The PDK used here is IHP SG13G2 with a modified .lib file: the timing, capacitance and power values were changed, while the .lef, .gds and wire RC files are unchanged. All results below are for the modified .lib, and differ from what the original PDK gives.

`src/rtl/encoded_serializer_pkg.sv`:
```
// Shared types and constants for the encoded byte serializer.
package encoded_serializer_pkg;

   localparam int FRAME_BITS = 11;
   localparam int DATA_BITS  = 8;

   typedef enum logic [2:0] {
      IDLE,
      START,
      DATA,
      PARITY,
      STOP
   } state_t;

endpackage

```
`src/rtl/byte_fifo2.sv`:
```
// Two-entry byte FIFO with synchronous active-low reset; push and pop may coincide.
module byte_fifo2
   import encoded_serializer_pkg::*;
(
   input  logic                 clk,
   input  logic                 rst_n,
   input  logic                 push_i,
   input  logic                 pop_i,
   input  logic [DATA_BITS-1:0] din_i,
   output logic [DATA_BITS-1:0] dout_o,
   output logic                 full_o,
   output logic                 empty_o
);

   logic [DATA_BITS-1:0] mem_q [2];
   logic                 wr_ptr_q;
   logic                 rd_ptr_q;
   logic [1:0]           count_q;
   logic                 do_push;
   logic                 do_pop;

   assign full_o  = (count_q == 2'd2);
   assign empty_o = (count_q == 2'd0);
   assign dout_o  = mem_q[rd_ptr_q];
   assign do_push = push_i && !full_o;
   assign do_pop  = pop_i && !empty_o;

   always_ff @(posedge clk) begin
      if (!rst_n) begin
         count_q  <= 2'd0;
         wr_ptr_q <= 1'b0;
         rd_ptr_q <= 1'b0;
      end else begin
         if (do_push) wr_ptr_q <= !wr_ptr_q;
         if (do_pop)  rd_ptr_q <= !rd_ptr_q;
         case ({do_push, do_pop})
            2'b10:   count_q <= count_q + 2'd1;
            2'b01:   count_q <= count_q - 2'd1;
            default: count_q <= count_q;
         endcase
      end
   end

   // Storage needs no reset: the count alone decides what is valid.
   always_ff @(posedge clk) begin
      if (do_push) mem_q[wr_ptr_q] <= din_i;
   end

endmodule

```
`src/rtl/encoded_byte_serializer.sv`:
```
// Serializes buffered bytes as 11-bit frames: start, 8 data LSB-first, parity, stop.
//   state  | meaning
//   IDLE   | line high, waiting for a buffered byte
//   START  | start bit (low)
//   DATA   | data bit idx_q of the shift register
//   PARITY | parity bit over the byte
//   STOP   | stop bit (high); chains straight into START if a byte is waiting
module encoded_byte_serializer
   import encoded_serializer_pkg::*;
#(
   parameter int CLKS_PER_BIT = 4,
   parameter int PARITY_ODD   = 0
) (
   input  logic                 clk,
   input  logic                 rst_n,
   input  logic [DATA_BITS-1:0] in_data,
   input  logic                 in_valid,
   output logic                 in_ready,
   output logic                 tx_serial,
   output logic                 tx_busy,
   output logic                 frame_done
);

   localparam int CW = (CLKS_PER_BIT > 1) ? $clog2(CLKS_PER_BIT) : 1;
   localparam int IW = $clog2(DATA_BITS);
   localparam logic [CW-1:0] CYC_LAST = CW'(CLKS_PER_BIT - 1);
   localparam logic [IW-1:0] IDX_LAST = IW'(DATA_BITS - 1);
   localparam logic          PAR_ODD  = (PARITY_ODD != 0);

   state_t               state_q;
   logic [CW-1:0]        cyc_q;
   logic [IW-1:0]        idx_q;
   logic [DATA_BITS-1:0] shreg_q;
   logic                 tx_q;
   logic                 busy_q;
   logic                 done_q;

   logic                 fifo_full;
   logic                 fifo_empty;
   logic [DATA_BITS-1:0] fifo_dout;
   logic                 push;
   logic                 pop;
   logic                 bit_end;
   logic                 parity_bit;

   assign in_ready   = rst_n && !fifo_full;
   assign push       = in_valid && in_ready;
   assign bit_end    = (cyc_q == CYC_LAST);
   assign pop        = !fifo_empty && ((state_q == IDLE) || (state_q == STOP && bit_end));
   assign parity_bit = (^shreg_q) ^ PAR_ODD;

   byte_fifo2 u_fifo (
      .clk     (clk),
      .rst_n   (rst_n),
      .push_i  (push),
      .pop_i   (pop),
      .din_i   (in_data),
      .dout_o  (fifo_dout),
      .full_o  (fifo_full),
      .empty_o (fifo_empty)
   );

   // Line level is registered alongside the state, so each transition loads
   // the level belonging to the state being entered.
   always_ff @(posedge clk) begin
      if (!rst_n) begin
         state_q <= IDLE;
         cyc_q   <= '0;
         idx_q   <= '0;
         shreg_q <= '0;
         tx_q    <= 1'b1;
         busy_q  <= 1'b0;
         done_q  <= 1'b0;
      end else begin
         done_q <= 1'b0;
         case (state_q)
            IDLE: begin
               if (pop) begin
                  shreg_q <= fifo_dout;
                  cyc_q   <= '0;
                  state_q <= START;
                  tx_q    <= 1'b0;
                  busy_q  <= 1'b1;
               end
            end
            START: begin
               if (bit_end) begin
                  cyc_q   <= '0;
                  idx_q   <= '0;
                  state_q <= DATA;
                  tx_q    <= shreg_q[0];
               end else begin
                  cyc_q <= cyc_q + CW'(1);
               end
            end
            DATA: begin
               if (bit_end) begin
                  cyc_q <= '0;
                  if (idx_q == IDX_LAST) begin
                     state_q <= PARITY;
                     tx_q    <= parity_bit;
                  end else begin
                     idx_q <= idx_q + IW'(1);
                     tx_q  <= shreg_q[idx_q + IW'(1)];
                  end
               end else begin
                  cyc_q <= cyc_q + CW'(1);
               end
            end
            PARITY: begin
               if (bit_end) begin
                  cyc_q   <= '0;
                  state_q <= STOP;
                  tx_q    <= 1'b1;
               end else begin
                  cyc_q <= cyc_q + CW'(1);
               end
            end
            STOP: begin
               if (bit_end) begin
                  cyc_q  <= '0;
                  done_q <= 1'b1;
                  if (pop) begin
                     shreg_q <= fifo_dout;
                     state_q <= START;
                     tx_q    <= 1'b0;
                  end else begin
                     state_q <= IDLE;
                     tx_q    <= 1'b1;
                     busy_q  <= 1'b0;
                  end
               end else begin
                  cyc_q <= cyc_q + CW'(1);
               end
            end
            default: begin
               state_q <= IDLE;
               tx_q    <= 1'b1;
               busy_q  <= 1'b0;
            end
         endcase
      end
   end

   assign tx_serial  = tx_q;
   assign tx_busy    = busy_q;
   assign frame_done = done_q;

endmodule
```
`config.mk`:
```
export PLATFORM = ihp-sg13g2
export DESIGN_NAME = encoded_byte_serializer
export DESIGN_NICKNAME = d
export VERILOG_FILES = /design/src/rtl/encoded_serializer_pkg.sv /design/src/rtl/byte_fifo2.sv /design/src/rtl/encoded_byte_serializer.sv
export SDC_FILE = /design/constraint.sdc
export NUM_CORES = 1
export LEC_CHECK = 0
export ABC_AREA = 1
export BUFFER_PORTS_ARGS = -buffer_cell sg13g2_buf_2
export CAP_MARGIN = 20
export CORE_MARGIN = 20
export CORE_UTILIZATION = 52
export CTS_CLUSTER_SIZE = 7
export DETAILED_ROUTE_END_ITERATION = 10
export LIB_FILES = /design/modified/sg13g2_stdcell_typ_1p20V_25C.lib
export PLACE_DENSITY = 0.72
export SLEW_MARGIN = 20
export SYNTH_ARGS = -nofsm -noshare
export SYNTH_HDL_FRONTEND = slang
export SYNTH_SLANG_ARGS = --single-unit
export TNS_END_PERCENT = 20
```
`constraint.sdc`:
```
create_clock -name clk -period 2.9 [get_ports clk]
set_clock_uncertainty 0.1 [all_clocks]
set_input_delay 0.58 -clock clk [delete_from_list [all_inputs] [get_ports clk]]
set_output_delay 0.58 -clock clk [all_outputs]
set_load 0.03 [all_outputs]
```
`ihp-sg13g2_excerpts/config.mk`:
```
# Excerpt of ihp-sg13g2/config.mk
# The design's config.mk overrides what is set with ?=.
export DONT_USE_CELLS += \
sg13g2_lgcp_1 \
sg13g2_sighold \
sg13g2_slgcp_1 \
sg13g2_dfrbp_2
export CORE_MARGIN ?= 17.5
export PLACE_DENSITY ?= 0.65
export MIN_ROUTING_LAYER    ?= Metal2
export MAX_ROUTING_LAYER    ?= Metal5
```
`ihp-sg13g2_excerpts/tech.lef`:
```
# Excerpt of ihp-sg13g2/lef/sg13g2_tech.lef
LAYER Metal1
  TYPE ROUTING ;
  DIRECTION HORIZONTAL ;
  PITCH 0.42 ;
  WIDTH 0.16 ;
END Metal1
LAYER Metal2
  TYPE ROUTING ;
  DIRECTION VERTICAL ;
  PITCH 0.48 ;
  WIDTH 0.20 ;
END Metal2
LAYER Metal3
  TYPE ROUTING ;
  DIRECTION HORIZONTAL ;
  PITCH 0.42 ;
  WIDTH 0.20 ;
END Metal3
LAYER Metal4
  TYPE ROUTING ;
  DIRECTION VERTICAL ;
  PITCH 0.48 ;
  WIDTH 0.20 ;
END Metal4
LAYER Metal5
  TYPE ROUTING ;
  DIRECTION HORIZONTAL ;
  PITCH 0.42 ;
  WIDTH 0.20 ;
END Metal5
# Excerpt of ihp-sg13g2/lef/sg13g2_stdcell.lef
SITE CoreSite
  CLASS CORE ;
  SIZE 0.48 BY 3.78 ;
END CoreSite
```
`ihp-sg13g2_excerpts/setRC.tcl`:
```
# Excerpt of ihp-sg13g2/setRC.tcl
# kohm/um and pF/um, for estimates until the routed wires are extracted.
set_layer_rc -layer Metal2 -resistance 2.53519E-03 -capacitance 1.69121E-04
set_layer_rc -layer Metal3 -resistance 1.54329E-03 -capacitance 1.82832E-04
set_layer_rc -layer Metal4 -resistance 6.31424E-04 -capacitance 1.66454E-04
set_layer_rc -layer Metal5 -resistance 6.84051E-04 -capacitance 8.57431E-05
set_wire_rc -signal -resistance 2.07259E-03 -capacitance 1.73072E-04
set_wire_rc -clock -resistance 2.48603E-03 -capacitance 1.44812E-04
```
`ihp-sg13g2_excerpts/modified/cells.lib`:
```
/* Modified .lib (not the original IHP SG13G2 values) */
/* Excerpt of the modified library that the flow read. Cells: for some kinds of gate, the type with
   the most total area after synthesis (run 1). Some cells of the worst setup path after synthesis
   (run 1) are included. Some of that path's arcs have their delay table, with only the index points
   near the path's slews and loads. Of an arc's conditions, only those that set its delay on the
   path are kept. The other tables are samples, cut to their first index points. Everything else is
   left out. */
/* /design/modified/sg13g2_stdcell_typ_1p20V_25C.lib (modified) */
library (sg13g2_stdcell_typ_1p20V_25C) {
  delay_model : table_lookup;
  capacitive_load_unit (1,pf);
  leakage_power_unit : "1pW";
  time_unit : "1ns";
  voltage_unit : "1V";
  nom_voltage : 1.2;
  power_lut_template (POWER_7x7ds1) {
    variable_1 : input_transition_time;
    variable_2 : total_output_net_capacitance;
  }
  lu_table_template (TIMING_DELAY_7x7ds1) {
    variable_1 : input_net_transition;
    variable_2 : total_output_net_capacitance;
  }
  power_lut_template (passive_POWER_7x1ds1) {
    variable_1 : input_transition_time;
  }
  cell (sg13g2_a21oi_1) {
    area : 9.072;
    cell_leakage_power : 56.0937;
    pin (Y) {
      direction : "output";
      function : "!((A1*A2)+B1)";
      timing () {
        related_pin : "B1";
        timing_sense : negative_unate;
        timing_type : combinational;
        when : "(A1 * !A2)";
        cell_rise (TIMING_DELAY_7x7ds1) {
          index_1 ("0.0186, 0.0966");
          index_2 ("0.001, 0.0234, 0.039, 0.0648");
          values ( \
            "0.037614, 0.1512, 0.228191, 0.355096", \
            "0.0607531, 0.181151, 0.258353, 0.385649" \
          );
        }
      }
      internal_power () {
        related_pin : "B1";
        rise_power (POWER_7x7ds1) {
          index_1 ("0.0186, 0.0966, 0.174");
          index_2 ("0.001, 0.0234, 0.039");
          values ( \
            "0.00125672, 0.00150747, 0.00148434", \
            "0.00122341, 0.00136801, 0.00139492", \
            "0.00130971, 0.00132511, 0.00135845" \
          );
        }
      }
    }
    pin (A1) {
      direction : "input";
      capacitance : 0.0029235;
      rise_capacitance : 0.00289634;
      fall_capacitance : 0.00295066;
    }
    pin (A2) {
      direction : "input";
      capacitance : 0.00295801;
      rise_capacitance : 0.00300295;
      fall_capacitance : 0.00291307;
    }
    pin (B1) {
      direction : "input";
      capacitance : 0.00279194;
      rise_capacitance : 0.00286034;
      fall_capacitance : 0.00272356;
    }
  }
  cell (sg13g2_buf_2) {
    area : 9.072;
    pin (X) {
      direction : "output";
      function : "A";
      timing () {
        related_pin : "A";
        timing_sense : positive_unate;
        timing_type : combinational;
        cell_rise (TIMING_DELAY_7x7ds1) {
          index_1 ("0.0186, 0.0966");
          index_2 ("0.001, 0.0468");
          values ( \
            "0.045976, 0.103486", \
            "0.0766769, 0.135073" \
          );
        }
      }
    }
    pin (A) {
      direction : "input";
      capacitance : 0.00185967;
      rise_capacitance : 0.00189073;
      fall_capacitance : 0.00182862;
    }
  }
  cell (sg13g2_buf_8) {
    area : 23.5872;
    cell_leakage_power : 568.006;
    pin (X) {
      direction : "output";
      function : "A";
    }
    pin (A) {
      direction : "input";
      capacitance : 0.0060817;
      rise_capacitance : 0.00618328;
      fall_capacitance : 0.00598013;
    }
  }
  cell (sg13g2_dfrbpq_1) {
    area : 48.9888;
    cell_leakage_power : 245.048;
    pin (Q) {
      direction : "output";
      function : "IQ";
      timing () {
        related_pin : "CLK";
        timing_sense : non_unate;
        timing_type : rising_edge;
        cell_rise (TIMING_DELAY_7x7ds1) {
          index_1 ("0.0186, 0.0966, 0.174");
          index_2 ("0.001, 0.0234");
          values ( \
            "0.159438, 0.225987", \
            "0.197761, 0.264896", \
            "0.223943, 0.290955" \
          );
        }
      }
    }
    pin (CLK) {
      direction : "input";
      capacitance : 0.00235423;
      rise_capacitance : 0.00252395;
      fall_capacitance : 0.00215622;
      internal_power () {
        rise_power (passive_POWER_7x1ds1) {
          index_1 ("0.0186, 0.0966");
          values ( \
            "0.00773276, 0.00746235" \
          );
        }
      }
    }
    pin (D) {
      direction : "input";
      capacitance : 0.00120668;
      rise_capacitance : 0.0011981;
      fall_capacitance : 0.00121526;
    }
    pin (RESET_B) {
      direction : "input";
      capacitance : 0.00432366;
      rise_capacitance : 0.0043321;
      fall_capacitance : 0.00431662;
    }
    ff (IQ,IQN) {
      clear : "RESET_B'";
      clocked_on : "CLK";
      next_state : "D";
    }
  }
  cell (sg13g2_inv_1) {
    area : 5.4432;
    cell_leakage_power : 42.8422;
    pin (Y) {
      direction : "output";
      function : "!(A)";
    }
    pin (A) {
      direction : "input";
      capacitance : 0.00272408;
      rise_capacitance : 0.00277324;
      fall_capacitance : 0.00267492;
    }
  }
  cell (sg13g2_inv_2) {
    area : 7.2576;
    pin (Y) {
      direction : "output";
      function : "!(A)";
      timing () {
        related_pin : "A";
        timing_sense : negative_unate;
        timing_type : combinational;
        cell_fall (TIMING_DELAY_7x7ds1) {
          index_1 ("0.0186, 0.0966, 0.174");
          index_2 ("0.001, 0.0468, 0.078");
          values ( \
            "0.0188601, 0.0781169, 0.11571", \
            "0.0372977, 0.127801, 0.168994", \
            "0.0468288, 0.164797, 0.213217" \
          );
        }
      }
    }
    pin (A) {
      direction : "input";
      capacitance : 0.00539114;
      rise_capacitance : 0.00548758;
      fall_capacitance : 0.00529468;
    }
  }
  cell (sg13g2_nand2_1) {
    area : 7.2576;
    cell_leakage_power : 64.184;
    pin (Y) {
      direction : "output";
      function : "!(A*B)";
      timing () {
        related_pin : "A";
        timing_sense : negative_unate;
        timing_type : combinational;
        cell_fall (TIMING_DELAY_7x7ds1) {
          index_1 ("0.0966, 0.174, 0.3294, 0.6408");
          index_2 ("0.001, 0.0234");
          values ( \
            "0.0682812, 0.213623", \
            "0.0848468, 0.259545", \
            "0.107501, 0.33173", \
            "0.139627, 0.438245" \
          );
        }
      }
    }
    pin (A) {
      direction : "input";
      capacitance : 0.00277049;
      rise_capacitance : 0.00281053;
      fall_capacitance : 0.00273045;
    }
    pin (B) {
      direction : "input";
      capacitance : 0.002859;
      rise_capacitance : 0.00297219;
      fall_capacitance : 0.00274579;
    }
  }
  cell (sg13g2_nor2_1) {
    area : 7.2576;
    cell_leakage_power : 50.5833;
    pin (Y) {
      direction : "output";
      function : "!(A+B)";
      internal_power () {
        related_pin : "B";
        rise_power (POWER_7x7ds1) {
          index_1 ("0.0186, 0.0966, 0.174");
          index_2 ("0.001, 0.0234, 0.039");
          values ( \
            "0.00135263, 0.00160562, 0.00160714", \
            "0.00130212, 0.00145224, 0.00147375", \
            "0.00139542, 0.00143885, 0.00145038" \
          );
        }
      }
    }
    pin (A) {
      direction : "input";
      capacitance : 0.00234132;
      rise_capacitance : 0.00231938;
      fall_capacitance : 0.00236327;
    }
    pin (B) {
      direction : "input";
      capacitance : 0.00224768;
      rise_capacitance : 0.00230443;
      fall_capacitance : 0.00219091;
    }
  }
  cell (sg13g2_nor2b_1) {
    area : 9.072;
    pin (Y) {
      direction : "output";
      function : "!(A+!B_N)";
      timing () {
        related_pin : "A";
        timing_sense : negative_unate;
        timing_type : combinational;
        cell_rise (TIMING_DELAY_7x7ds1) {
          index_1 ("0.0186, 0.0966, 0.174");
          index_2 ("0.001, 0.0234, 0.039");
          values ( \
            "0.0339091, 0.161364, 0.247926", \
            "0.0559239, 0.195226, 0.281897", \
            "0.0677916, 0.22733, 0.315369" \
          );
        }
      }
    }
    pin (A) {
      direction : "input";
      capacitance : 0.00225108;
      rise_capacitance : 0.00230798;
      fall_capacitance : 0.00219418;
    }
    pin (B_N) {
      direction : "input";
      capacitance : 0.00174477;
      rise_capacitance : 0.00176802;
      fall_capacitance : 0.00172152;
    }
  }
  cell (sg13g2_o21ai_1) {
    area : 9.072;
    cell_leakage_power : 82.316;
    pin (Y) {
      direction : "output";
      function : "!((A1+A2)*B1)";
      timing () {
        related_pin : "A1";
        timing_sense : negative_unate;
        timing_type : combinational;
        cell_rise (TIMING_DELAY_7x7ds1) {
          index_1 ("0.0186, 0.0966, 0.174");
          index_2 ("0.001, 0.0234");
          values ( \
            "0.0875624, 0.292951", \
            "0.124906, 0.335402", \
            "0.149188, 0.371732" \
          );
        }
      }
    }
    pin (A1) {
      direction : "input";
      capacitance : 0.00350641;
      rise_capacitance : 0.00360275;
      fall_capacitance : 0.00341008;
    }
    pin (A2) {
      direction : "input";
      capacitance : 0.00347422;
      rise_capacitance : 0.00366864;
      fall_capacitance : 0.00327981;
    }
    pin (B1) {
      direction : "input";
      capacitance : 0.00333802;
      rise_capacitance : 0.0034316;
      fall_capacitance : 0.00324443;
    }
  }
  cell (sg13g2_or2_1) {
    area : 9.072;
    cell_leakage_power : 56.2985;
    pin (X) {
      direction : "output";
      function : "(A+B)";
      timing () {
        related_pin : "A";
        timing_sense : positive_unate;
        timing_type : combinational;
        cell_rise (TIMING_DELAY_7x7ds1) {
          index_1 ("0.0186, 0.0966, 0.174");
          index_2 ("0.001, 0.0234");
          values ( \
            "0.045657, 0.0990962", \
            "0.0757596, 0.129623", \
            "0.0951726, 0.14974" \
          );
        }
      }
    }
    pin (A) {
      direction : "input";
      capacitance : 0.00237;
      rise_capacitance : 0.00236093;
      fall_capacitance : 0.00237906;
    }
    pin (B) {
      direction : "input";
      capacitance : 0.00220524;
      rise_capacitance : 0.002255;
      fall_capacitance : 0.00215546;
    }
  }
  cell (sg13g2_tiehi) {
    area : 7.2576;
    cell_leakage_power : 32.517;
    pin (L_HI) {
      direction : "output";
      function : "1";
    }
  }
  cell (sg13g2_xnor2_1) {
    area : 14.5152;
    cell_leakage_power : 103.227;
    pin (Y) {
      direction : "output";
      function : "!(A^B)";
      timing () {
        related_pin : "A";
        timing_sense : non_unate;
        timing_type : combinational;
        cell_rise (TIMING_DELAY_7x7ds1) {
          index_1 ("0.0186, 0.0966");
          index_2 ("0.001, 0.0234");
          values ( \
            "0.0522203, 0.178958", \
            "0.0786603, 0.20984" \
          );
        }
      }
    }
    pin (A) {
      direction : "input";
      capacitance : 0.00466609;
      rise_capacitance : 0.00469363;
      fall_capacitance : 0.00463854;
    }
    pin (B) {
      direction : "input";
      capacitance : 0.0042233;
      rise_capacitance : 0.00424098;
      fall_capacitance : 0.00420562;
    }
  }
}
```
# results with the modified .lib
Word-level counts from Yosys, hierarchy flattened
Memory sizes are Yosys's and may differ from the RTL's. A register that Yosys moved wholly into a read port is not among the register bits.
Index checks and enable logic that the tools add are counted.
{"block": "classes", "n_lt_le_gt_ge": 1, "reduce_logical": 27, "eq_ne": 17, "n_mux": 38, "addsub": 4, "bitwise": 1}
{"operator": "2-to-1 mux 3 bit", "count": 9}
{"operator": "2-to-1 mux 1 bit", "count": 17}
{"operator": "2-to-1 mux 8 bit", "count": 2}
{"operator": "one-hot mux 8 bit (2 select lines)", "count": 1}
{"operator": "one-hot mux 3 bit (5 select lines)", "count": 1}
{"operator": "!= test 2 bit, second input constant", "count": 7}
{"operator": "one-hot mux 2 bit (2 select lines)", "count": 2}
{"operator": "AND reduction 4 bit", "count": 2}
{"operator": "nonzero test 2 bit", "count": 4}
{"operator": "XOR reduction 8 bit", "count": 1}
{"operator": "equality test 2 bit, second input constant", "count": 3}
{"operator": "equality test 3 x 2 -> 1 bit, second input constant", "count": 2}
{"operator": "equality test 3 bit, second input constant", "count": 2}
{"operator": "logical AND 1 bit", "count": 6}
{"operator": "one-hot mux 3 bit (2 select lines)", "count": 1}
{"operator": "AND reduction 2 bit", "count": 3}
{"operator": "AND reduction 6 bit", "count": 1}
{"operator": "one-hot mux 1 bit (5 select lines)", "count": 1}
{"operator": "AND reduction 5 bit", "count": 1}
{"operator": "adder 2 x 1 -> 2 bit, second input constant", "count": 2}
{"operator": "zero test 1 bit", "count": 4}
{"operator": "less-than comparator 3 x 4 -> 1 bit, second input constant", "count": 1}
{"operator": "2-to-1 mux 2 bit", "count": 2}
{"operator": "OR reduction 4 bit", "count": 1}
{"operator": "other kinds (12)", "count": 12}
{"block": "totals", "reg_bits": 23, "ram_bits": 16, "output_inout_bits": 4, "memories": 1, "word_cells": 99}
{"name": "u_fifo.mem_q", "words": 2, "width": 8, "read_ports": 1, "rd_clocked_by_memory_dff": 1, "write_ports": 1, "line": "byte_fifo2.sv:15", "rtl": "logic [DATA_BITS-1:0] mem_q [2];"}

Depth between registers and ports, before layout
Gate-level depths: netlist (run 1).
{"block": "logic_depth", "ltp_word": 7, "mapped_depth": 13, "depth_no_buf": 12}

Hierarchy
Synthesis (run 1) repeated with hierarchy kept, for this count alone.
{"block": "unflattened", "hier_cells": 279, "hier_area_um2": 4207.6}
{"mod": "encoded_byte_serializer", "area_per_inst_um2": 2244.4, "cells_per_inst": 167, "instances": 1}
{"mod": "byte_fifo2", "area_per_inst_um2": 1963.2, "cells_per_inst": 112, "instances": 1}

Least setup slack after synthesis (run 1)
No wires, ideal clock.
{"block": "synth_path", "kind": "input -> register", "startpoint": "input rst_n", "endpoint": "memory u_fifo.mem_q[1][6]", "arrival_time_ns": 1.295, "stages": 8, "setup_slack_ns": 1.383, "n_path_buf": 2, "required_time_ns": 2.678, "path_cell_list": "inv_2 a21oi_1 nand2_1 nor2b_1 buf_2 buf_8 nor2_1 a21oi_1"}
{"block": "synth_via", "elab_chain_cells": 5}
{"item": "start, declared", "line": "encoded_byte_serializer.sv:15", "rtl": "input logic rst_n,"}
{"item": "logical AND 1 bit", "line": "encoded_byte_serializer.sv:46", "rtl": "assign in_ready = rst_n && !fifo_full;"}
{"item": "via in_ready", "line": "encoded_byte_serializer.sv:18", "rtl": "output logic in_ready,"}
{"item": "logical AND 1 bit", "line": "encoded_byte_serializer.sv:47", "rtl": "assign push = in_valid && in_ready;"}
{"item": "logical AND 1 bit", "line": "byte_fifo2.sv:25", "rtl": "assign do_push = push_i && !full_o;"}
{"item": "2-to-1 mux 1 bit", "line": "byte_fifo2.sv:46", "rtl": "if (do_push) mem_q[wr_ptr_q] <= din_i;"}
{"item": "2-to-1 mux 1 bit (implied by the code)", "line": "byte_fifo2.sv:46"}
{"item": "end, declared", "line": "byte_fifo2.sv:15"}
The timed path passes the listed nets, and every way through them passes these cells.

Worst setup path in the final report (run 1)
{"block": "layout_path", "startpoint": "input rst_n", "endpoint": "output in_ready"}
{"block": "layout_via", "elab_chain_cells": 1}
{"item": "logical AND 1 bit", "line": "encoded_byte_serializer.sv:46"}
{"item": "end, declared", "line": "encoded_byte_serializer.sv:18"}
Every way passes these cells.

Use of the excerpt's cells after synthesis (run 1)
{"cell_type": "dfrbpq_1", "count": 40, "area_um2": 1959.6}
{"cell_type": "a21oi_1", "count": 56, "area_um2": 508.0}
{"cell_type": "nor2_1", "count": 48, "area_um2": 348.4}
{"cell_type": "inv_1", "count": 42, "area_um2": 228.6}
{"cell_type": "nor2b_1", "count": 15, "area_um2": 136.1}
{"cell_type": "xnor2_1", "count": 8, "area_um2": 116.1}
{"cell_type": "buf_8", "count": 4, "area_um2": 94.3}
{"cell_type": "inv_2", "count": 8, "area_um2": 58.1}
{"cell_type": "nand2_1", "count": 5, "area_um2": 36.3}
{"cell_type": "buf_2", "count": 2, "area_um2": 18.1}
{"cell_type": "o21ai_1", "count": 1, "area_um2": 9.1}
{"cell_type": "or2_1", "count": 1, "area_um2": 9.1}
{"cell_type": "tiehi", "count": 1, "area_um2": 7.3}
{"cell_type": "other types (14)", "count": 37, "area_um2": 435.4}
{"cell_type": "total", "count": 268, "area_um2": 3964.4}

Slew, load and delay along the worst setup path after synthesis (run 1)
No wires, ideal clock.
{"block": "synth_launch", "kind": "input -> register", "input_arrival_ns": 0.5800}
{"cell_type": "inv_2", "pins": "A->Y", "edge_in_out": "rise->fall", "input_slew_ns": 0.0000, "output_load_pF": 0.0179, "arc_delay_ns": 0.0336}
{"cell_type": "a21oi_1", "pins": "B1->Y", "edge_in_out": "fall->rise", "input_slew_ns": 0.0322, "output_load_pF": 0.0328, "arc_delay_ns": 0.2029}
{"cell_type": "nand2_1", "pins": "A->Y", "edge_in_out": "rise->fall", "input_slew_ns": 0.2498, "output_load_pF": 0.0114, "arc_delay_ns": 0.1885}
{"cell_type": "nor2b_1", "pins": "A->Y", "edge_in_out": "fall->rise", "input_slew_ns": 0.1474, "output_load_pF": 0.0019, "arc_delay_ns": 0.0698}
{"cell_type": "buf_2", "pins": "A->X", "edge_in_out": "rise->rise", "input_slew_ns": 0.0566, "output_load_pF": 0.0223, "arc_delay_ns": 0.0879}
{"cell_type": "buf_8", "pins": "A->X", "edge_in_out": "rise->rise", "input_slew_ns": 0.0471, "output_load_pF": 0.0286, "arc_delay_ns": 0.0661}
{"cell_type": "nor2_1", "pins": "B->Y", "edge_in_out": "rise->fall", "input_slew_ns": 0.0238, "output_load_pF": 0.0027, "arc_delay_ns": 0.0264}
{"cell_type": "a21oi_1", "pins": "B1->Y", "edge_in_out": "fall->rise", "input_slew_ns": 0.0218, "output_load_pF": 0.0012, "arc_delay_ns": 0.0396}
{"block": "synth_path_end", "arrival_time_ns": 1.2947, "required_time_ns": 2.6780, "setup_slack_ns": 1.3833}

# results with the modified .lib
==> flow_metrics.env, run 1 <==
export IMPL_outcome="finished, final reports clean"
export IMPL_power_density_nw_per_um2=340
export IMPL_htree_levels=3
export IMPL_synth_area_per_cell_um2=14.8
export IMPL_layout_drive_gt1_share_pct=13.1
export IMPL_postCtsSetupBuffers=0
export IMPL_netSwitchingFraction_pct=32.9
export IMPL_initial_core_util_pct=54.9
export IMPL_post_cts_resized=0
export IMPL_via_count=1606
export IMPL_dpl_cell_count=320
export IMPL_fin_setup_tns_ns=0
export IMPL_finalCritPeriodShare_pct=52.7
export IMPL_path_max_fanout=7
export IMPL_dr_pass1_iters=4
export IMPL_grt_pass1_vias=1811
export IMPL_setup_worst_path_end_class="primary output"
export IMPL_wire_per_inst_um=16.5
export IMPL_core_area_um2=7220
export IMPL_ys_ff_latch=40
export IMPL_p_int_w=0.000999
export IMPL_metal4WireLength_um=102
export IMPL_syn_area_um2=3960
export IMPL_antenna_found_initial=0
export IMPL_rsz0062_at_grt="no"
export IMPL_syn2layout_area_growth_pct=10.6
export IMPL_tap_cells=0
export IMPL_min_period_ns=1.53
export IMPL_critPathKind="primary input to primary output"
export IMPL_fp_dieArea_um2=16200
export IMPL_cts_buffers=9
export IMPL_finalHoldViolations=0
export IMPL_crit_required_ns=2.22
export IMPL_yosysSeqAreaShare_pct=49.4
export IMPL_clock_sinks=40
export IMPL_power_switching_w=0.000490
export IMPL_yosys_area_share_xor_xnor_pct=4.03
export IMPL_dr_first_iter_drc_count=43
export IMPL_drv_fanout=0
export IMPL_finalPower_w=0.00149
export IMPL_synth_top_cell_by_area="dfrbpq_1"
export IMPL_syn_inst=268
export IMPL_fmax_mhz=654
export IMPL_synth_compound_area_share_pct=15.0
export IMPL_io_buffers=14
export IMPL_yosysTopAreaCellShare_pct=49.4
export IMPL_p_seq_share_pct=52.9
export IMPL_finalMaxSlewViolations=0
export IMPL_grt_max_degree=9
export IMPL_final_cell_count_no_fill=329
export IMPL_cts_root_buf="buf_4"
export IMPL_rows=22
export IMPL_synth_most_common_cell="a21oi_1"
export IMPL_p_leak_nw=108
export IMPL_grt_overflow_total=0
export IMPL_routabilityCongestion=0.485
export IMPL_peakVddDrop_mv=2.85
export IMPL_synth_comb_area_leader="simple AND/OR/NAND/NOR gates"
export IMPL_die_x_um=127
export IMPL_max_cap_violations=0
export IMPL_layout_nets=342
export IMPL_multi_input_comb_area_um2=1510
export IMPL_ys_flop_type="dfrbpq_1"
export IMPL_num_antenna_cells=0
export IMPL_arrival_ns=0.85
export IMPL_track_usage_pct=5.26
export IMPL_slew_headroom_pct=93.4
export IMPL_clk_transition_reported_paths_ns=0.03
export IMPL_dieHeight_um=127
export IMPL_nFillCells=412
export IMPL_dpl_hpwl_um=4370
export IMPL_hold_path_class="register to register"
export IMPL_worst_pin_slew_ns=0.167
export IMPL_ff_latch_area_um2=1960
export IMPL_wl_um=5440
export IMPL_via_per_inst=4.88
export IMPL_clock_latency_ns=0.16
export IMPL_ys_types=27
export IMPL_metal2_length_um=3130
export IMPL_comb_power_share_pct=32.5
export IMPL_yosys_warnings=1
export IMPL_synth_mux_area_share_pct=0
export IMPL_metal3_length_um=2210
export IMPL_critPathLaunchType="primary input"
export IMPL_setup_ws_ns=1.37
export IMPL_p_clk_share_pct=14.7
export IMPL_cts_tree="done"
export IMPL_setup_violations=0
export IMPL_ctsHoldBuffers=0
export IMPL_yosys_top_cells_area="dfrbpq_1 49%, a21oi_1 13%, nor2_1 8.8%"
export IMPL_ant_nets=0
export IMPL_synth_commonest_cells="56 x a21oi_1, 48 x nor2_1, 42 x inv_1"
export IMPL_pre_cts_ws_ns=1.24
export IMPL_drc=0
export IMPL_synthSimpleGateAreaFrac_pct=19.0
export IMPL_ios=15
export IMPL_clock_path_buffers=2
export IMPL_grt_pass1_wl_um=9710
-- power groups by stage --
| stage | logic (W) | registers, W | clock network, W |
|---|---|---|---|
| after floorplan | 0.000377 | 0.000783 | 0 |
| after global placement | 0.000466 | 0.000791 | 0 |
| after detailed placement | 0.000484 | 0.000795 | 0 |
| after CTS | 0.000487 | 0.000791 | 0.000231 |
| after global routing | 0.000570 | 0.000804 | 0.000255 |
| final | 0.000484 | 0.000787 | 0.000218 |
-- metrics by stage --
step	hold slack [ns]	util, %	cell area, µm²
2_1_floorplan	0.170	-	4250
3_3_place_gp	0.182	58.9	4250
3_5_place_dp	0.183	58.9	4250
4_1_cts	0.195	60.7	4380
5_1_grt	0.217	60.7	4380
6_report	0.191	60.7	4380
-- worst max-delay path, stage by stage --
cell and delay [ns]:
buf_2 0.05, inv_2 0.05, a21oi_1 0.07, buf_2 0.10
-- final cells by class --
class / count / share of cell area [%]
Multi-Input combinational cell: 165 / 34.4
Tie cell: 40 / 6.62
Clock buffer: 9 / 2.98
Timing Repair Buffer: 25 / 4.72
Sequential cell: 40 / 44.7
Inverter: 50 / 6.54
-- logic make-up (layout without fill, tap and decap cells) --
group,after synthesis,count (layout)
AND/OR/NAND/NOR,91,91
AO/OA/AOI/OAI,63,63
buffers and inverters,62,84
flip-flops,40,40
XOR/XNOR,11,11
other,1,40
-- cell usage in the layout (no fill, tap or decap) --
master | synthesis | routed
a22oi_1 | 2 | 2
xnor2_1 | 8 | 8
xor2_1 | 3 | 3
a21o_1 | 1 | 1
a21oi_1 | 56 | 56
a221oi_1 | 1 | 1
or2_1 | 1 | 1
nor3_1 | 10 | 10
nor2_1 | 48 | 48
buf_4 | 1 | 9
a21oi_2 | 2 | 2
buf_2 | 2 | 14
o21ai_1 | 1 | 1
buf_1 | 4 | 11
dfrbpq_1 | 40 | 40
tiehi | 1 | 40
nand2_2 | 1 | 1
inv_2 | 8 | 8
nor3_2 | 1 | 1
nor2_2 | 8 | 8
nand3_1 | 1 | 1
nand4_1 | 1 | 1
inv_1 | 42 | 42
nand2_1 | 5 | 5
nor2b_1 | 15 | 15
-- per-layer routing --
layer | vias up | part of all wire (%) | global-route usage [%]
Metal4 | 0 | 1.9 | 0
Metal1 | 949 | - | -
Metal5 | - | 0 | 0
Metal3 | 13 | 41 | 8.05
Metal2 | 644 | 57 | 13.7
-- registers in the layout, summed over array words and instances, names as in the netlist, 2 cells and up, named ones only --
signal / count
shreg_q: 8
cyc_q: 2
state_q: 3
u_fifo.mem_q: 16
u_fifo.count_q: 2
idx_q: 3
-- path summary, 6_finish.rpt --
path	startpoint	to	slack [ns]	cells after the start
hold / removal	u_fifo.mem_q[0][3]	u_fifo.mem_q[0][3]	0.19	2
setup reg to reg	cyc_q[0]	shreg_q[4]	1.59	8
hold reg to reg	u_fifo.mem_q[0][3]	u_fifo.mem_q[0][3]	0.19	2
setup / recovery	rst_n	in_ready	1.37	4
Power figures use the tool's default switching activity.
==> run 2, diff against run 1 <==
Settings changed: ABC_AREA 1 to 0.
Clock period 2.9 ns to 1.41 ns, I/O delays scaled along.
# results with the modified .lib
==> run 2 against run 1 <==
Against the previous run:
- setup slack got worse by 1.2 ns
- sequential cell count did not move
- worst hold slack improved by 0.0081 ns
- clock-buffer cell count did not move
- die area barely moved
- utilization rose by 0.60 points
- sequential power rose by 63%
- first-iteration DRC count rose by 100%
- non-clock buffer count rose by 6
- cell area rose by 0.99%
- sequential share of layout area fell by 0.44 points
- critical endpoint is now shreg_q[5]
- highest routed layer unchanged
==> flow_metrics.env, run 2 <==
export IMPL_ys_types=33
export IMPL_ant_nets=0
export IMPL_syn_area_um2=3960
export IMPL_grt_max_degree=9
export IMPL_critPathKind="register to register"
export IMPL_dieHeight_um=127
export IMPL_finalMaxSlewViolations=0
export IMPL_cts_buffers=9
export IMPL_synth_commonest_cells="40 x dfrbpq_1, 26 x mux2_1, 22 x a21oi_1"
export IMPL_yosysSeqAreaShare_pct=49.5
export IMPL_yosys_warnings=1
export IMPL_synth_most_common_cell="dfrbpq_1"
export IMPL_synth_area_per_cell_um2=17.7
export IMPL_metal4WireLength_um=95
export IMPL_via_per_inst=5.38
export IMPL_antenna_found_initial=0
export IMPL_dr_first_iter_drc_count=86
export IMPL_crit_slowest_cell="dfrbpq_1"
export IMPL_comb_power_share_pct=14.6
export IMPL_top_regs="u_fifo.mem_q x16, shreg_q x8"
export IMPL_outcome="finished, final reports clean"
export IMPL_syn2layout_area_growth_pct=11.7
export IMPL_drc=0
export IMPL_p_clk_share_pct=22.1
export IMPL_crit_path_end="shreg_q[5]"
export IMPL_num_antenna_cells=0
export IMPL_path_max_fanout=8
export IMPL_finalHoldViolations=0
export IMPL_setup_violations=0
export IMPL_finalPower_w=0.00203
export IMPL_min_period_ns=1.26
export IMPL_initial_core_util_pct=54.8
export IMPL_finalCritPeriodShare_pct=89.4
export IMPL_critPathLaunchType="register"
export IMPL_syn_inst=224
export IMPL_fp_dieArea_um2=16200
export IMPL_synth_top_cell_by_area="dfrbpq_1"
export IMPL_setup_worst_path_end_class="register"
export IMPL_ios=15
export IMPL_track_usage_pct=5.31
export IMPL_routabilityCongestion=0.474
export IMPL_grt_pass1_vias=1702
export IMPL_tap_cells=0
export IMPL_grt_overflow_total=0
export IMPL_slew_headroom_pct=91.6
export IMPL_power_switching_w=0.000414
export IMPL_postCtsSetupBuffers=0
export IMPL_crit_required_ns=1.35
export IMPL_dr_pass1_iters=4
export IMPL_yosysTopAreaCellShare_pct=49.5
export IMPL_hold_path_class="primary input to register"
export IMPL_arrival_ns=1.20
export IMPL_netSwitchingFraction_pct=20.4
export IMPL_cpPeakStageDelay_ns=0.25
export IMPL_die_x_um=127
export IMPL_path_common_cell="buf_1"
export IMPL_rsz0062_at_grt="no"
export IMPL_metal3_length_um=2380
export IMPL_worst_pin_slew_ns=0.210
export IMPL_io_buffers=14
export IMPL_reg2reg_depth=7
export IMPL_layout_common_cells="40 x dfrbpq_1, 40 x tiehi, 26 x mux2_1"
export IMPL_r2r_start="cyc_q[0]"
export IMPL_startpoint="cyc_q[0]"
export IMPL_clk_transition_reported_paths_ns=0.03
export IMPL_wire_per_inst_um=19.2
export IMPL_peakVddDrop_mv=3.64
export IMPL_layout_nets=300
export IMPL_largest_reg_flops=16
export IMPL_layout_drive_gt1_share_pct=11.5
export IMPL_nFillCells=394
export IMPL_core_area_um2=7220
export IMPL_htree_levels=3
export IMPL_clock_path_buffers=2
export IMPL_clock_latency_ns=0.16
export IMPL_r2r_end="shreg_q[5]"
export IMPL_via_count=1545
export IMPL_dpl_hpwl_um=4230
export IMPL_yosys_top_cells_area="dfrbpq_1 49%, mux2_1 12%, a21oi_1 5.0%"
export IMPL_ys_ff_latch=40
export IMPL_post_cts_resized=0
export IMPL_power_density_nw_per_um2=458
export IMPL_fmax_mhz=793
export IMPL_grt_pass1_wl_um=9530
export IMPL_p_seq_share_pct=63.3
export IMPL_top_register="u_fifo.mem_q"
export IMPL_clock_sinks=40
export IMPL_cts_root_buf="buf_4"
export IMPL_rows=22
export IMPL_cts_tree="done"
export IMPL_fin_setup_tns_ns=0
export IMPL_p_int_w=0.00161
export IMPL_ctsHoldBuffers=0
export IMPL_wl_um=5520
export IMPL_p_leak_nw=111
export IMPL_ys_flop_type="dfrbpq_1"
export IMPL_r2r_slack_ns=0.15
export IMPL_max_cap_violations=0
export IMPL_drv_fanout=0
export IMPL_path_cells="nand2_2 -> nand2_1 -> nand3_1 -> buf_1 -> buf_1 -> nand2b_1 -> a21oi_1"
export IMPL_metal2_length_um=3050
==> run 2: cell count changes after synthesis, sizes merged, moves of 6 or more <==
cell / delta
inv: -44
nand2b: +15
mux2: +26
nor2: -46
o21ai: +11
nand3: +8
nand2: +18
nor2b: -11
nor3: -6
a21oi: -35
and2: +7
==> run 2: cell type report <==
cell class | count | area [µm²] | area share (%)
Sequential cell | 40 | 1960 | 44.3
Inverter | 6 | 34.5 | 0.779
Multi-Input combinational cell | 161 | 1760 | 39.8
Clock buffer | 9 | 131 | 2.95
Timing Repair Buffer | 31 | 250 | 5.66
Tie cell | 40 | 290 | 6.56
==> run 2: how the worst min path moves through the flow <==
stage | start | cells past startpoint | slack (ns) | endpoint
final | rst_n | 3 | 0.20 | state_q[0]
after global routing | rst_n | 2 | 0.21 | state_q[2]
after CTS | rst_n | 3 | 0.20 | state_q[0]
after detailed placement | cyc_q[1] | 2 | 0.21 | cyc_q[1]
after global placement | cyc_q[1] | 2 | 0.20 | cyc_q[1]
after floorplan | cyc_q[1] | 2 | 0.18 | cyc_q[1]
==> run 2: metal layers <==
metal,up-vias,track usage (%),share of wire [%]
Metal5,-,0,0
Metal4,0,0,1.7
Metal3,11,8.00,43
Metal2,659,14.0,55
Metal1,875,-,-
==> run 2: worst max-delay path: cells and delay by family (launching register included) <==
kind | cells | cell delay, ns
flip-flops | 1 | 0.25
AND/OR/NAND/NOR | 4 | 0.51
buffers and inverters | 2 | 0.22
AO/OA/AOI/OAI | 1 | 0.06
==> run 2: kinds of logic (layout without fill, tap and decap cells) <==
group / count (synthesis) / in the layout / share of synthesized area, %
AOI/OAI and AO/OA: 39 / 39 / 9.52
xor gates and xnor gates: 10 / 10 / 3.66
buffers and inverters: 22 / 46 / 5.91
DFF: 40 / 40 / 49.5
muxes: 26 / 26 / 11.9
other: 1 / 40 / 0.183
and+or+nand+nor: 86 / 86 / 19.4
==> run 2: power by group through the flow <==
stage          clock network (W)  logic (W)  registers (W)
2_1_floorplan                  0   0.000253        0.00127
3_3_place_gp                   0   0.000287        0.00129
3_5_place_dp                   0   0.000295        0.00130
4_1_cts                 0.000466   0.000298        0.00129
5_1_grt                 0.000510   0.000336        0.00130
6_report                0.000447   0.000296        0.00128
==> run 2: stage by stage <==
stage / utilization [%] / instance area, µm² / setup slack (ns) / hold slack (ns) / cells
floorplan: - / 4250 / 0.201 / 0.181 / 263
global placement: 59.5 / 4300 / 0.175 / 0.200 / 278
detailed placement: 59.5 / 4300 / 0.155 / 0.206 / 278
CTS: 61.3 / 4430 / 0.151 / 0.197 / 287
global route: 61.3 / 4430 / 0.0178 / 0.205 / 287
finish: 61.3 / 4430 / 0.149 / 0.200 / 287
==> run 3, diff against run 2 <==
Settings changed: ABC_AREA 0 to 1, REMOVE_ABC_BUFFERS set to 1.
# results with the modified .lib
==> run 3 against run 2 <==
Against the previous run:
- clock-buffer cell count unchanged
- largest cell class unchanged
- sequential power is 27% higher
- sequential share of layout area grew 0.22 points
- critical path type unchanged
- highest routed layer is now Metal5
- first-iteration DRC count is 14% lower
==> flow_metrics.env, run 3 (synthesized netlist as in run 1, its figures left out) <==
export IMPL_outcome="finished, final reports clean"
export IMPL_startpoint="state_q[0]"
export IMPL_drv_fanout=0
export IMPL_metal3_length_um=2230
export IMPL_num_antenna_cells=0
export IMPL_hold_start="in_data[0]"
export IMPL_cpPeakStageDelay_ns=0.21
export IMPL_routabilityCongestion=0.486
export IMPL_layout_common_cells="56 x a21oi_1, 48 x nor2_1, 42 x inv_1"
export IMPL_dieHeight_um=127
export IMPL_dpl_cell_count=323
export IMPL_peakVddDrop_mv=6.50
export IMPL_clk_transition_reported_paths_ns=0.03
export IMPL_finalHoldViolations=0
export IMPL_grt_pass1_vias=1693
export IMPL_clock_latency_ns=0.17
export IMPL_cts_buffers=9
export IMPL_fin_util_pct=61.0
export IMPL_p_leak_nw=109
export IMPL_die_x_um=127
export IMPL_ant_nets=0
export IMPL_grt_pass1_wl_um=9300
export IMPL_rsz0062_at_grt="no"
export IMPL_postCtsSetupBuffers=0
export IMPL_fmax_mhz=853
export IMPL_via_per_inst=4.99
export IMPL_finalMaxSlewViolations=0
export IMPL_tap_cells=0
export IMPL_core_area_um2=7220
export IMPL_ios=15
export IMPL_dr_pass1_iters=4
export IMPL_clock_path_buffers=2
export IMPL_setup_violations=0
export IMPL_dpl_hpwl_um=4350
export IMPL_final_cell_count_no_fill=332
export IMPL_wire_per_inst_um=16.3
export IMPL_largest_reg_flops=16
export IMPL_finalCritPeriodShare_pct=83.1
export IMPL_top_register="u_fifo.mem_q"
export IMPL_io_buffers=14
export IMPL_min_period_ns=1.17
export IMPL_final_common_cell="a21oi_1"
export IMPL_grt_util_metal2_pct=14.0
export IMPL_critPathKind="register to register"
export IMPL_worst_pin_slew_ns=0.235
export IMPL_use_metal3_pct=7.51
export IMPL_clock_sinks=40
export IMPL_initial_core_util_pct=54.9
export IMPL_path_max_fanout=7
export IMPL_htree_levels=3
export IMPL_metal2_length_um=3070
export IMPL_arrival_ns=1.12
export IMPL_critPathLaunchType="register"
export IMPL_grt_util_metal4_pct=0
export IMPL_syn2layout_area_growth_pct=11.1
export IMPL_via_count=1658
export IMPL_layout_drive_gt1_share_pct=13.0
export IMPL_setup_worst_path_end_class="register"
export IMPL_dr_first_iter_drc_count=74
export IMPL_r2r_start="state_q[0]"
export IMPL_fp_dieArea_um2=16200
export IMPL_cts_root_buf="buf_4"
export IMPL_grt_overflow_total=0
export IMPL_hold_ws_ns=0.181
export IMPL_ctsHoldBuffers=0
export IMPL_grt_max_degree=9
export IMPL_track_usage_pct=5.17
export IMPL_hold_path_class="primary input to register"
export IMPL_layout_nets=345
export IMPL_path_cells="nor2_2 -> inv_1 -> a221oi_1 -> buf_1 -> nor2_1 -> nor2_2 -> xnor2_1 -> nor2_1"
export IMPL_slew_headroom_pct=90.6
export IMPL_antenna_found_initial=0
export IMPL_top_regs="u_fifo.mem_q x16, shreg_q x8"
export IMPL_wl_um=5420
export IMPL_crit_slowest_cell="dfrbpq_1"
export IMPL_post_cts_resized=0
export IMPL_crit_required_ns=1.36
export IMPL_top_usage_layer="Metal2"
export IMPL_rows=22
export IMPL_cts_tree="done"
export IMPL_fin_setup_tns_ns=0
export IMPL_metal4WireLength_um=73
export IMPL_power_density_nw_per_um2=696
export IMPL_drc=0
export IMPL_max_cap_violations=0
-- run 3: changes by cell type in the layout (fill, tap and decap cells not counted), sizes merged, moves of 11 or more --
cell / previous run / this run
nor2: 10 / 56
nor2b: 4 / 15
o21ai: 12 / 1
a21oi: 23 / 58
nand2b: 15 / 0
mux2: 26 / 0
inv: 6 / 50
nand2: 24 / 6
-- run 3: cell type report --
| type | instances | area [µm²] |
|---|---|---|
| Clock buffer | 9 | 131 |
| Fill cell | 391 | 2820 |
| Inverter | 50 | 287 |
| Multi-Input combinational cell | 165 | 1510 |
| Sequential cell | 40 | 1960 |
| Tie cell | 40 | 290 |
| Timing Repair Buffer | 28 | 229 |
-- run 3: report_power, final --
group | internal, W | total [W] | switching (W)
sequential | 0.00148 | 0.00162 | 0.000146
combinational | 0.000347 | 0.000999 | 0.000652
clock | 0.000238 | 0.000444 | 0.000205
total | 0.00206 | 0.00306 | 0.00100
-- run 3: routing by layer --
| metal | vias to the layer above | share of wire (%) |
|---|---|---|
| Metal5 | - | 0.74 |
| Metal2 | 686 | 57 |
| Metal3 | 13 | 41 |
| Metal1 | 956 | - |
| Metal4 | 3 | 1.3 |
-- run 3: worst paths after layout --
path	end	slack, ns	cells past startpoint
worst min-delay path	u_fifo.mem_q[0][0]	0.18	3
worst min register to register	u_fifo.mem_q[0][1]	0.19	2
worst max register to register	u_fifo.count_q[0]	0.24	8
worst max-delay path	u_fifo.count_q[0]	0.24	8
-- run 3: metrics by stage --
stage	power (W)	worst slack (ns)	instance area [µm²]
floorplan	0.00233	-0.0689	4050
global placement	0.00258	0.272	4270
detailed placement	0.00263	0.192	4270
CTS	0.00309	0.242	4410
global route	0.00334	0.102	4410
finish	0.00306	0.238	4410
-- run 3: worst max-delay path: cells and delay by family, from the launching register on --
| family | cells | cell delay [ns] |
|---|---|---|
| xor gates and xnor gates | 1 | 0.09 |
| AOI/OAI and AO/OA | 1 | 0.17 |
| and+or+nand+nor | 4 | 0.27 |
| buffers and inverters | 2 | 0.23 |
| DFF | 1 | 0.21 |
